### config.mk
export PLATFORM = asap7
export DESIGN_NAME = axi_wr_arbiter
export DESIGN_NICKNAME = d
export VERILOG_FILES = /design/src/rtl/axi_wr_arb_pkg.sv /design/src/rtl/axi_wr_arbiter_rr_pick.sv /design/src/rtl/axi_wr_arbiter.sv
export SDC_FILE = /design/constraint.sdc
export NUM_CORES = 1
export LEC_CHECK = 0
export BUFFER_PORTS_ARGS = -buffer_cell BUFx2_ASAP7_75t_R
export CORE_AREA = 2.5 2.5 19.2 19.4
export CORNER = TC
export DETAILED_ROUTE_END_ITERATION = 12
export DIE_AREA = 0 0 21.7 21.9
export PLACE_DENSITY = 0.61
export SLEW_MARGIN = 20
export SYNTH_ARGS = -nofsm -noshare
export SYNTH_HDL_FRONTEND = slang
export SYNTH_SLANG_ARGS = --single-unit
### constraint.sdc
# times in ps, capacitances in fF
create_clock -name clk -period 675 [get_ports clk]
set_clock_uncertainty 10 [all_clocks]
set_input_delay 33.75 -clock clk [delete_from_list [all_inputs] [get_ports clk]]
set_output_delay 33.75 -clock clk [all_outputs]
set_load 1 [all_outputs]
### src/rtl/axi_wr_arb_pkg.sv
// Shared types for the AXI write-channel arbiter: FSM state encoding and
// the AXI B-channel response codes used on the requester side.
package axi_wr_arb_pkg;

    // One transaction walks IDLE -> ADDR -> DATA -> RESP -> IDLE.
    typedef enum logic [1:0] {
        IDLE = 2'd0,
        ADDR = 2'd1,
        DATA = 2'd2,
        RESP = 2'd3
    } state_e;

    localparam logic [1:0] OKAY   = 2'b00;
    localparam logic [1:0] SLVERR = 2'b10;

endpackage

### src/rtl/axi_wr_arbiter_rr_pick.sv
// rr_pick: combinational one-hot request picker.
// Default: round-robin, the first requester at or after ptr wins.
// With AXI_WR_ARB_FIXED_PRIO_EN defined: fixed priority, lowest index wins,
// and the ptr input does not exist.
module rr_pick #(
    parameter int N = 4
) (
    input  logic [N-1:0]         req,
`ifndef AXI_WR_ARB_FIXED_PRIO_EN
    input  logic [$clog2(N)-1:0] ptr,
`endif
    output logic [N-1:0]         gnt
);

    logic found;

`ifdef AXI_WR_ARB_FIXED_PRIO_EN
    // Priority encoder: first set bit from index 0 upwards.
    always_comb begin
        // NOTE: every variable written here gets a default first, so no path
        // leaves it unassigned and no latch is inferred.
        gnt   = '0;
        found = 1'b0;
        for (int j = 0; j < N; j++) begin
            if (!found && req[j]) begin
                gnt[j] = 1'b1;
                found  = 1'b1;
            end
        end
    end
`else
    // Round-robin: scan offsets 0..N-1 from ptr; only constant indices are
    // used so the search unrolls into a flat compare tree.
    always_comb begin
        gnt   = '0;
        found = 1'b0;
        for (int ofs = 0; ofs < N; ofs++) begin
            for (int j = 0; j < N; j++) begin
                if (!found && req[j] && (((j - int'(ptr) + N) % N) == ofs)) begin
                    gnt[j] = 1'b1;
                    found  = 1'b1;
                end
            end
        end
    end
`endif

endmodule

### src/rtl/axi_wr_arbiter.sv
// axi_wr_arbiter: shares one AXI write master (AW/W/B) between NREQ
// requesters. A granted requester owns the channel from AW through B;
// wlast is generated from an internal beat counter.
// Build option: AXI_WR_ARB_FIXED_PRIO_EN selects fixed priority (lowest
// index wins) instead of round-robin.
module axi_wr_arbiter
    import axi_wr_arb_pkg::*;
#(
    parameter int NREQ = 4,
    parameter int AW   = 32,
    parameter int DW   = 64
) (
    input  logic                  clk,
    input  logic                  rst,
    input  logic [NREQ*AW-1:0]    req_awaddr,
    input  logic [NREQ*8-1:0]     req_awlen,
    input  logic [NREQ*3-1:0]     req_awsize,
    input  logic [NREQ*2-1:0]     req_awburst,
    input  logic [NREQ-1:0]       req_awvalid,
    output logic [NREQ-1:0]       req_awready,
    input  logic [NREQ*DW-1:0]    req_wdata,
    input  logic [NREQ*DW/8-1:0]  req_wstrb,
    input  logic [NREQ-1:0]       req_wvalid,
    output logic [NREQ-1:0]       req_wready,
    output logic [NREQ-1:0]       req_bvalid,
    output logic [1:0]            req_bresp,
    input  logic [NREQ-1:0]       req_bready,
    output logic [AW-1:0]         m_axi_awaddr,
    output logic [7:0]            m_axi_awlen,
    output logic [2:0]            m_axi_awsize,
    output logic [1:0]            m_axi_awburst,
    output logic                  m_axi_awvalid,
    input  logic                  m_axi_awready,
    output logic [DW-1:0]         m_axi_wdata,
    output logic [DW/8-1:0]       m_axi_wstrb,
    output logic                  m_axi_wlast,
    output logic                  m_axi_wvalid,
    input  logic                  m_axi_wready,
    input  logic [1:0]            m_axi_bresp,
    input  logic                  m_axi_bvalid,
    output logic                  m_axi_bready,
    output logic [NREQ-1:0]       grant
);

    localparam int SW = DW / 8;
    localparam int PW = $clog2(NREQ);

    state_e            state_q, state_d;
    logic [NREQ-1:0]   grant_q, grant_d;
    logic [7:0]        beat_q,  beat_d;
    logic [7:0]        len_q,   len_d;
    logic [NREQ-1:0]   pick_gnt;
`ifndef AXI_WR_ARB_FIXED_PRIO_EN
    logic [PW-1:0]     ptr_q,   ptr_d;
`endif

    rr_pick #(.N(NREQ)) u_pick (
        .req (req_awvalid),
`ifndef AXI_WR_ARB_FIXED_PRIO_EN
        .ptr (ptr_q),
`endif
        .gnt (pick_gnt)
    );

    assign grant = grant_q;

    // Channel mux: route the granted requester onto the shared port; every
    // handshake signal is qualified by the state that owns that channel.
    always_comb begin
        m_axi_awaddr  = '0;
        m_axi_awlen   = '0;
        m_axi_awsize  = '0;
        m_axi_awburst = '0;
        m_axi_wdata   = '0;
        m_axi_wstrb   = '0;
        for (int i = 0; i < NREQ; i++) begin
            if (grant_q[i]) begin
                m_axi_awaddr  = req_awaddr[i*AW +: AW];
                m_axi_awlen   = req_awlen[i*8 +: 8];
                m_axi_awsize  = req_awsize[i*3 +: 3];
                m_axi_awburst = req_awburst[i*2 +: 2];
                m_axi_wdata   = req_wdata[i*DW +: DW];
                m_axi_wstrb   = req_wstrb[i*SW +: SW];
            end
        end
        m_axi_awvalid = (state_q == ADDR) && |(req_awvalid & grant_q);
        req_awready   = (state_q == ADDR) ? (grant_q & {NREQ{m_axi_awready}}) : '0;
        m_axi_wvalid  = (state_q == DATA) && |(req_wvalid & grant_q);
        m_axi_wlast   = (state_q == DATA) && (beat_q == len_q);
        req_wready    = (state_q == DATA) ? (grant_q & {NREQ{m_axi_wready}}) : '0;
        req_bvalid    = (state_q == RESP) ? (grant_q & {NREQ{m_axi_bvalid}}) : '0;
        req_bresp     = (state_q == RESP) ? m_axi_bresp : OKAY;
        m_axi_bready  = (state_q == RESP) && |(req_bready & grant_q);
    end

    // Next-state logic: grant on request, advance on each channel handshake.
    always_comb begin
        state_d = state_q;
        grant_d = grant_q;
        beat_d  = beat_q;
        len_d   = len_q;
`ifndef AXI_WR_ARB_FIXED_PRIO_EN
        ptr_d   = ptr_q;
`endif
        unique case (state_q)
            IDLE: begin
                if (|req_awvalid) begin
                    grant_d = pick_gnt;
                    state_d = ADDR;
                end
            end
            ADDR: begin
                if (m_axi_awvalid && m_axi_awready) begin
                    len_d   = m_axi_awlen;
                    beat_d  = '0;
                    state_d = DATA;
                end
            end
            DATA: begin
                if (m_axi_wvalid && m_axi_wready) begin
                    beat_d = beat_q + 8'd1;
                    if (m_axi_wlast) begin
                        state_d = RESP;
                    end
                end
            end
            RESP: begin
                if (m_axi_bvalid && m_axi_bready) begin
                    grant_d = '0;
                    state_d = IDLE;
`ifndef AXI_WR_ARB_FIXED_PRIO_EN
                    for (int i = 0; i < NREQ; i++) begin
                        if (grant_q[i]) begin
                            ptr_d = PW'((i + 1) % NREQ);
                        end
                    end
`endif
                end
            end
            default: state_d = IDLE;
        endcase
    end

    // State registers; reset abandons any transaction in flight.
    always_ff @(posedge clk or posedge rst) begin
        // NOTE: sequential state uses non-blocking assignments so every flop
        // samples the pre-edge values, independent of statement order.
        if (rst) begin
            state_q <= IDLE;
            grant_q <= '0;
            beat_q  <= '0;
            len_q   <= '0;
`ifndef AXI_WR_ARB_FIXED_PRIO_EN
            ptr_q   <= '0;
`endif
        end else begin
            state_q <= state_d;
            grant_q <= grant_d;
            beat_q  <= beat_d;
            len_q   <= len_d;
`ifndef AXI_WR_ARB_FIXED_PRIO_EN
            ptr_q   <= ptr_d;
`endif
        end
    end

endmodule

==> impl_metrics.json, run 1 <==
{
  "status": "completed",
  "grt_start_max_net_pins": 121,
  "avgSynthCellArea_um2": 0.1098,
  "finalSetupViolations": 0,
  "via_per_inst": 7.215,
  "fin_total_pwr_mw": 1.188,
  "multiInputGateArea_um2": 61.48,
  "cts_htree_levels": 1,
  "max_freq_mhz": 2120,
  "async_reset_ff_share_pct": 100.0,
  "cts_tree": "built",
  "relSlewSlack_pct": 24.43,
  "cpMaxStageDelayCell": "INVx2",
  "n_fill_cell": 1512,
  "syn_inst": 706,
  "finalSetupTns_ps": 0,
  "cap_violations": 0,
  "min_path_type": "in -> reg",
  "num_antenna_cells": 0,
  "yosys_warnings": 1,
  "gp_congestion": 0.6175,
  "cts_max_path_buffers": 2,
  "rrSetupSlack_ps": 270,
  "path_clk_slew_ps": 26,
  "die_w_um": 21.70,
  "crit_type": "reg -> out",
  "drive_gt1_share_pct": 74.56,
  "powerDensity_mw_per_mm2": 9642,
  "cts_sinks": 24,
  "cp_num_buf_inv": 3,
  "maxSlewViolCount": 0,
  "cp-end-kind": "output port",
  "grt_overflow_total": 0,
  "postCtsSetupRepairBufs": 0,
  "cpPeakStageDelay_ps": 85,
  "synth_area_um2": 77.49,
  "finalCritPeriodShare_pct": 69.89,
  "cts_hold_buf": 0,
  "grt_pass1_wl_um": 6804,
  "cts_resized": 0,
  "drt-initial-drc-count": 207,
  "seq_area_frac_synth_pct": 11.74,
  "arrival_ps": 428,
  "hpwl_um": 4411,
  "grt_pass1_vias": 9380,
  "cp.required_ps": 631,
  "start_util_pct": 28.29,
  "nets": 1785,
  "synthFlopType": "DFFASRHQNx1",
  "cts_buffers": 3,
  "drt-wirelength-per-cell_um": 3.570,
  "vias": 10238,
  "row_count": 61,
  "die_area_um2": 475.2,
  "crit_chain": "INVx2 -> BUFx3 -> AO22x1 -> OA21x2 -> AO21x1 -> BUFx2",
  "drc": 0,
  "numPortBuffers": 625,
  "core_area_um2": 273.9,
  "clk_latency_ps": 55,
  "crit_fanout": 66,
  "cts_root_buf": "BUFx4",
  "finalHoldViolations": 0,
  "whs_ps": 1.228,
  "drtAntennaViolNets": 0,
  "area_growth_pct": 59.06,
  "grt_usage_pct": 12.02,
  "ir_worst_vdd_mv": 6.777,
  "p_leak_nw": 111.6,
  "period_minus_slack_ps": 471.7,
  "io_pins": 626,
  "tightest_slew_ps": 241.8,
  "die_h_um": 21.90,
  "rsz0062_at_grt": "false",
  "yosysUniqueCellTypes": 37,
  "start_kind": "register",
  "regArea_um2": 9.098,
  "first_pass_iters": 4,
  "synth-seq-cells": 24,
  "postRouteWirelength_um": 5066,
  "critPathTopFamily": "buffers and inverters"
}
==> final cells by class <==
class                      count  area share (%)
multi-input combinational    593           49.88
timing repair buffer         632           37.79
sequential                    24           7.381
tap                          122           2.886
tie                           24          0.8517
inverter                      20          0.8162
clock buffer                   4          0.3903
==> synth_stat cells, drive strengths merged (2+ instances only) <==
cell type	instances	share of area, %
XNOR2	5	1.0
DFFASRHQN	24	12
AOI22	2	0.38
OA21	124	16
OR4	2	0.26
AND3	12	1.5
OA211	9	1.4
NOR2	5	0.56
AND4	3	0.40
BUF	68	7.6
OAI21	6	0.90
AO221	10	1.9
AO21	130	15
OR2	7	0.79
AO22	115	19
INV	20	1.3
OR3	5	0.56
AND2	141	16
NAND2	10	1.1
==> worst reg2reg max path: stages, from the launching register on <==
cell	delay, ps
DFFASRHQNx1	77
INVx2	85
AO22x1	63
OAI21x1	63
OA211x2	83
OR2x2	24
==> worst paths after layout <==
path / startpoint / end / cells past startpoint
setup / recovery: grant[2] / m_axi_wdata[1] / 6
hold / removal: req_awvalid[2] / grant[2] / 3
setup reg to reg: grant[2] / beat_q[7] / 5
hold reg to reg: len_q[5] / len_q[5] / 2
max in group asynchronous: rst / len_q[0] / 2
min in group asynchronous: rst / ptr_q[1] / 2
==> power breakdown <==
group	switching, mW	total (mW)	leakage, nW	internal, mW
clock network	0.0128	0.0258	0.597	0.0130
logic	0.451	1.08	107	0.624
registers	0.0239	0.0875	4.00	0.0636
==> placed cells by master (no fill, tap or decap), types with 2 or more instances in the layout <==
master       Yosys  routed
AND2x2         140     140
AND3x1          10      10
AND4x1           3       3
AO21x1          92      92
AO21x2          38      38
AO221x1         10      10
AO22x1         115     115
AOI22x1          2       2
BUFx2           48     625
BUFx3           13       5
BUFx4            0       3
DFFASRHQNx1     24      24
INVx1           17      16
INVx3            1       2
NAND2x1         10      10
NOR2x1           5       5
OA211x2          9       9
OA21x2         124     124
OAI21x1          6       6
OR2x2            7       7
OR3x1            5       5
OR4x1            2       2
TIEHIx1          1      24
XNOR2x2          5       5
==> through the flow <==
stage          cells  worst slack [ps]  cell area (um2)  utilization [%]
2_1_floorplan    729             398.6            78.50                -
3_5_place_dp    1414             270.6            122.3            44.66
6_report        1419             203.3            123.3            45.00
3_3_place_gp    1414             271.9            122.3            44.66
4_1_cts         1418             208.1            122.8            44.84
5_1_grt         1419             181.8            123.3            45.00
==> layer usage <==
metal | part of all wire [%] | wire (um) | vias up | track usage, %
M1 | - | - | 3772 | -
M2 | 27 | 1393 | 5038 | 19.11
M3 | 34 | 1700 | 1117 | 17.79
M4 | 25 | 1290 | 295 | 14.87
M5 | 13 | 661 | 10 | 9.206
M6 | 0.39 | 20 | 6 | 0.4492
M7 | 0 | 0 | - | 0
==> cells by family after synthesis <==
logic type / after synthesis / synth area share (%)
XOR/XNOR: 5 / 1.035
buffers and inverters: 88 / 8.862
other: 1 / 0.05644
AND/OR/NAND/NOR: 188 / 21.73
AO/OA/AOI/OAI: 400 / 56.58
flip-flops: 24 / 11.74
==> sequential cells by signal, summed over array words and instances, names as in the netlist <==
| name | flops |
|---|---|
| grant | 4 |
| len_q | 8 |
| ptr_q | 2 |
| state_q | 2 |
| beat_q | 8 |
Power figures use the tool's default switching activity.
==> inputs of run 2 (changes only) <==
- ABC_AREA: not set -> 1
- CORE_AREA: 2.5 2.5 19.2 19.4 -> 2.5 2.5 19 19.2
- DIE_AREA: 0 0 21.7 21.9 -> 0 0 21.5 21.7
- PLACE_DENSITY: 0.61 -> 0.65
- clock period: 675 -> 390 ps (I/O delays scaled with it)
==> run 2 against run 1 <==
Worst hold slack better by 0.054 ps. Synthesized cell count is 10% lower. Critical path type unchanged. Utilization is 0.88 points higher. Final cell count is 4.0% lower. Non-clock buffer count is 18 higher. Design area is 0.63% higher. Register-to-register slack worse by 240 ps. Critical endpoint is now m_axi_awlen[6]. Largest power group unchanged. Global-route usage is 0.29 points higher. Sequential cell count stayed put. Die area is 1.8% lower.
==> impl_metrics.json, run 2 <==
{
  "status": "completed",
  "grt_usage_pct": 12.30,
  "row_count": 61,
  "via_per_inst": 7.623,
  "grt_pass1_vias": 9403,
  "crit_type": "reg -> out",
  "first_pass_iters": 5,
  "cp-end-kind": "output port",
  "hpwl_um": 4439,
  "min_path_type": "in -> async",
  "n_fill_cell": 1438,
  "syn_inst": 634,
  "powerDensity_mw_per_mm2": 13170,
  "grt_start_max_net_pins": 117,
  "die_area_um2": 466.6,
  "yosysUniqueCellTypes": 34,
  "finalSetupTns_ps": 0,
  "finalCritPeriodShare_pct": 97.18,
  "seq_area_frac_synth_pct": 11.90,
  "async_reset_ff_share_pct": 100.0,
  "ir_worst_vdd_mv": 5.458,
  "vias": 10382,
  "gp_congestion": 0.5834,
  "cts_htree_levels": 1,
  "netlist.area_leader.share_pct": 21.93,
  "whs_ps": 1.282,
  "cts_sinks": 24,
  "finalSetupViolations": 0,
  "io_pins": 626,
  "cts_buffers": 3,
  "regArea_um2": 9.098,
  "cp_num_buf_inv": 4,
  "arrival_ps": 350,
  "finalHoldViolations": 0,
  "maxSlewViolCount": 0,
  "cpMaxStageDelayCell": "DFFASRHQNx1",
  "drt-initial-drc-count": 361,
  "tightest_slew_ps": 211.4,
  "critPathTopFamily": "buffers and inverters",
  "postRouteWirelength_um": 5194,
  "rsz0062_at_grt": "false",
  "clk_latency_ps": 55,
  "drc": 0,
  "postPlaceCellArea_um2": 122.2,
  "dpl_worst_slack_ps": 27.86,
  "avgSynthCellArea_um2": 0.1206,
  "relSlewSlack_pct": 33.94,
  "drive_gt1_share_pct": 71.85,
  "numPortBuffers": 625,
  "crit_fanout": 76,
  "drt-wirelength-per-cell_um": 3.814,
  "cap_violations": 0,
  "cts_root_buf": "BUFx4",
  "synth_area_leaders": "OA22x2 (22%), AO221x1 (14%), DFFASRHQNx1 (12%)",
  "synth-seq-cells": 24,
  "path_clk_slew_ps": 28,
  "grt_overflow_total": 0,
  "area_growth_pct": 62.22,
  "num_antenna_cells": 0,
  "core_area_um2": 270.4,
  "nets": 1728,
  "cp.required_ps": 361,
  "layout_common_cells": "BUFx2 (633), OA22x2 (115), AND2x2 (83)",
  "die_h_um": 21.70,
  "period_minus_slack_ps": 379.0,
  "synthFlopType": "DFFASRHQNx1",
  "die_w_um": 21.50,
  "drtAntennaViolNets": 0,
  "max_freq_mhz": 2638,
  "final_common_cell": "BUFx2",
  "start_kind": "register",
  "cpPeakStageDelay_ps": 67,
  "synth_area_um2": 76.46,
  "grt_pass1_wl_um": 6857,
  "cts_max_path_buffers": 2,
  "yosys_warnings": 1,
  "postLayoutSetupSlackWorst_ps": 10.99,
  "yosys.area.top_type": "OA22x2",
  "cts_tree": "built",
  "fin_area_um2": 124.0,
  "start_util_pct": 28.28,
  "synth_commonest_cells": "OA22x2 (115), AND2x2 (83), AO221x1 (75)",
  "p_leak_nw": 107.2,
  "multiInputGateArea_um2": 60.08,
  "crit_chain": "BUFx3 -> INVx3 -> NOR2x1 -> BUFx6f -> AO221x1 -> OA22x2 -> BUFx2",
  "yosysMostFrequentCell": "OA22x2"
}
[run 2: final timing paths]
check / cells past startpoint / to / start / slack, ps
worst min register to register: 1 / grant[0] / grant[0] / 60
worst max-delay path: 7 / m_axi_awlen[6] / grant[2] / 11
max in group asynchronous: 2 / ptr_q[0] / rst / 332
worst min-delay path: 2 / beat_q[7] / rst / 1
worst max register to register: 12 / grant[3] / ptr_q[0] / 25
min in group clk: 4 / grant[0] / req_awvalid[0] / 1
[run 2: report_power, final]
group	total, mW	internal [mW]	switching, mW	leakage, nW
clock network	0.0395	0.0151	0.0243	0.435
registers	0.158	0.114	0.0442	3.97
logic	1.44	0.800	0.636	103
[run 2: what timing repair did]
action / in CTS / in global routing
hold endpoints to repair: 8 / 0
setup endpoints to repair: 0 / 77
hold buffers: 8 / 0
resized for setup: 0 / 5
setup buffers: 0 / 4
[run 2: cell families after synthesis]
group	synth area share, %
AOI/OAI and AO/OA	54.84
and+or+nand+nor	21.61
buffers and inverters	9.497
DFF	11.90
xor gates and xnor gates	2.098
other	0.05721
[run 2: cell type report]
cell class | instances | share of cell area, %
clock buffers | 3 | 0.2469
inverters | 32 | 1.281
clock inverters | 1 | 0.05878
multi-input cells | 506 | 48.44
tie cells | 24 | 0.8464
flip-flops and latches | 24 | 7.335
well taps | 122 | 2.868
repair buffers | 650 | 38.92
[run 2: stage by stage]
| step | std cells | util [%] | total power [mW] |
|---|---|---|---|
| after floorplan | 657 | - | 1.124 |
| after global placement | 1345 | 45.19 | 1.582 |
| after detailed placement | 1345 | 45.19 | 1.581 |
| after CTS | 1357 | 45.55 | 1.626 |
| after global routing | 1362 | 45.87 | 1.709 |
| final | 1362 | 45.87 | 1.633 |
[run 2: per-layer routing]
| layer | routed length (um) | part of all wire [%] | global-route usage [%] |
|---|---|---|---|
| M7 | 0 | 0 | 0 |
| M3 | 1833 | 35 | 18.96 |
| M4 | 1207 | 23 | 12.51 |
| M2 | 1373 | 26 | 20.41 |
| M5 | 779 | 15 | 10.56 |
| M6 | 0 | 0 | 0 |
[run 2: worst register-to-register path, stage delays in order, from the launching register on]
cell,delay (ps)
DFFASRHQNx1,104
INVx2,29
NAND3x1,17
NAND2x1,23
NOR2x2,19
NAND3x1,22
NOR3x1,28
NAND3x1,22
NOR2x1,21
NAND3x1,21
NOR2x1,19
AOI21x1,17
OAI21x1,11
==> inputs of run 3 (changes only) <==
==> constraint.sdc (replaced) <==
# times in ps, capacitances in fF
create_clock -name clk -period 345 [get_ports clk]
set_clock_uncertainty 10 [all_clocks]
set_input_delay 34.5 -clock clk [delete_from_list [all_inputs] [get_ports clk]]
set_output_delay 34.5 -clock clk [all_outputs]
set_load 1 [all_outputs]
==> run 3 against run 2 <==
The run now ends with setup timing unresolved. Total power increased by 33%. Final cell count up 2.2%. Combinational power is 36% higher.
==> impl_metrics.json, run 3 (synthesis gave the netlist of run 2 again) <==
{
  "status": "complete, but fails checks",
  "violations": "setup timing",
  "grt_start_max_net_pins": 117,
  "drc": 0,
  "grt_overflow_total": 0,
  "finalCritPeriodShare_pct": 103.8,
  "core_area_um2": 270.4,
  "cts_htree_levels": 1,
  "internal_power_mw": 1.297,
  "clk_latency_ps": 54,
  "fin_area_um2": 133.0,
  "postRouteWirelength_um": 5571,
  "num_antenna_cells": 0,
  "numPortBuffers": 625,
  "via_per_inst": 7.822,
  "vias": 10888,
  "postLayoutSetupSlackWorst_ps": -13.16,
  "die_area_um2": 466.6,
  "relSlewSlack_pct": 33.16,
  "tightest_slew_ps": 213.9,
  "finalHoldViolations": 0,
  "layout_common_cells": "BUFx2 (542), OA22x2 (115), BUFx3 (95)",
  "ir_worst_vdd_mv": 8.483,
  "p_clk_share_pct": 2.3,
  "finalSetupViolations": 110,
  "drt-initial-drc-count": 360,
  "arrival_ps": 314,
  "cts_hold_buf": 0,
  "start_kind": "register",
  "drt-wirelength-per-cell_um": 4.002,
  "postPlaceCellArea_um2": 122.9,
  "dpl_worst_slack_ps": 14.85,
  "first_pass_iters": 4,
  "crit_fanout": 18,
  "grt_usage_pct": 12.75,
  "combPwrFrac_pct": 89.9,
  "maxSlewViolCount": 0,
  "cts_root_buf": "BUFx4",
  "crit_type": "reg -> out",
  "start_util_pct": 28.28,
  "fin_total_pwr_mw": 2.175,
  "p_leak_nw": 127.6,
  "powerDensity_mw_per_mm2": 16350,
  "die_h_um": 21.70,
  "die_w_um": 21.50,
  "grt_pass1_vias": 9414,
  "io_pins": 626,
  "min_path_type": "in -> reg",
  "area_growth_pct": 73.97,
  "period_minus_slack_ps": 358.2,
  "drtAntennaViolNets": 0,
  "max_freq_mhz": 2792,
  "grt_pass1_wl_um": 7096,
  "cts_sinks": 24,
  "cap_violations": 0,
  "drive_gt1_share_pct": 74.57,
  "netSwitchingPower_mw": 0.8777,
  "cts_max_path_buffers": 2,
  "cts_buffers": 3,
  "cp.required_ps": 301,
  "hpwl_um": 4535,
  "cts_tree": "built",
  "rsz0062_at_grt": "true",
  "gp_congestion": 0.5907,
  "row_count": 61,
  "nets": 1758,
  "final_common_cell": "BUFx2",
  "path_clk_slew_ps": 26,
  "switching_share_pct": 40.35,
  "seq_power_share_pct": 7.8,
  "cp-end-kind": "output port"
}
-- run 3: worst paths after layout --
| kind | from | endpoint | slack, ps | depth (start not counted) |
|---|---|---|---|---|
| setup / recovery | grant[1] | m_axi_wdata[14] | -13 | 8 |
| hold / removal | req_awvalid[2] | grant[2] | 0.7 | 3 |
| setup reg to reg | grant[3] | beat_q[2] | -2 | 11 |
| hold reg to reg | grant[0] | grant[0] | 64 | 1 |
| max in group asynchronous | rst | grant[3] | 268 | 2 |
| min in group asynchronous | rst | len_q[7] | 15 | 2 |
-- run 3: layout make-up --
type,count,area (um2)
Fill cell,1452,137.4
Multi-Input combinational cell,506,61.06
Timing Repair Buffer,679,56.07
Sequential cell,24,9.098
Tap cell,122,3.558
Inverter,32,1.648
Tie cell,24,1.050
Clock buffer,4,0.4811
Timing Repair inverter,1,0.04374
-- run 3: power by group through the flow --
stage,logic (mW),clock network (mW),registers [mW]
2_1_floorplan,1.11,0,0.165
3_3_place_gp,1.64,0,0.173
3_5_place_dp,1.64,0,0.173
4_1_cts,1.76,0.0507,0.169
5_1_grt,2.04,0.0535,0.172
6_report,1.96,0.0501,0.169
-- run 3: timing repair --
action | CTS | global route
gates resized for setup | 84 | 130
pin swaps | 39 | 41
setup buffers | 6 | 18
endpoints found under the setup margin | 117 | 120
cloned | 6 | 10
-- run 3: per-layer routing --
layer / global-route usage [%] / vias to the layer above / share of wire, % / routed length, um
M1: - / 3733 / - / -
M2: 22.25 / 5394 / 27 / 1518
M3: 19.35 / 1340 / 36 / 1995
M4: 12.51 / 421 / 23 / 1268
M5: 10.57 / 0 / 14 / 789
M6: 0 / 0 / 0 / 0
M7: 0 / - / 0 / 0
-- run 3: metrics by stage --
| stage | utilization, % | instances | setup TNS, ps | hold WS (ps) |
|---|---|---|---|---|
| finish | 49.20 | 1392 | -792.0 | 0.6545 |
| global route | 49.20 | 1392 | -1628 | 0.9776 |
| CTS | 46.90 | 1367 | -129.4 | 1.687 |
| detailed placement | 45.47 | 1351 | 0 | 59.17 |
| global placement | 45.47 | 1351 | 0 | 58.53 |
| floorplan | - | 657 | 0 | 32.76 |
-- run 3: worst max-delay path, stage by stage (launching register included) --
cell	delay [ps]
DFFASRHQNx1	66
BUFx3	26
NAND2x2	16
NOR2x2	18
BUFx6f	28
BUFx12f	20
AO22x1	31
OA22x2	24
BUFx2	21
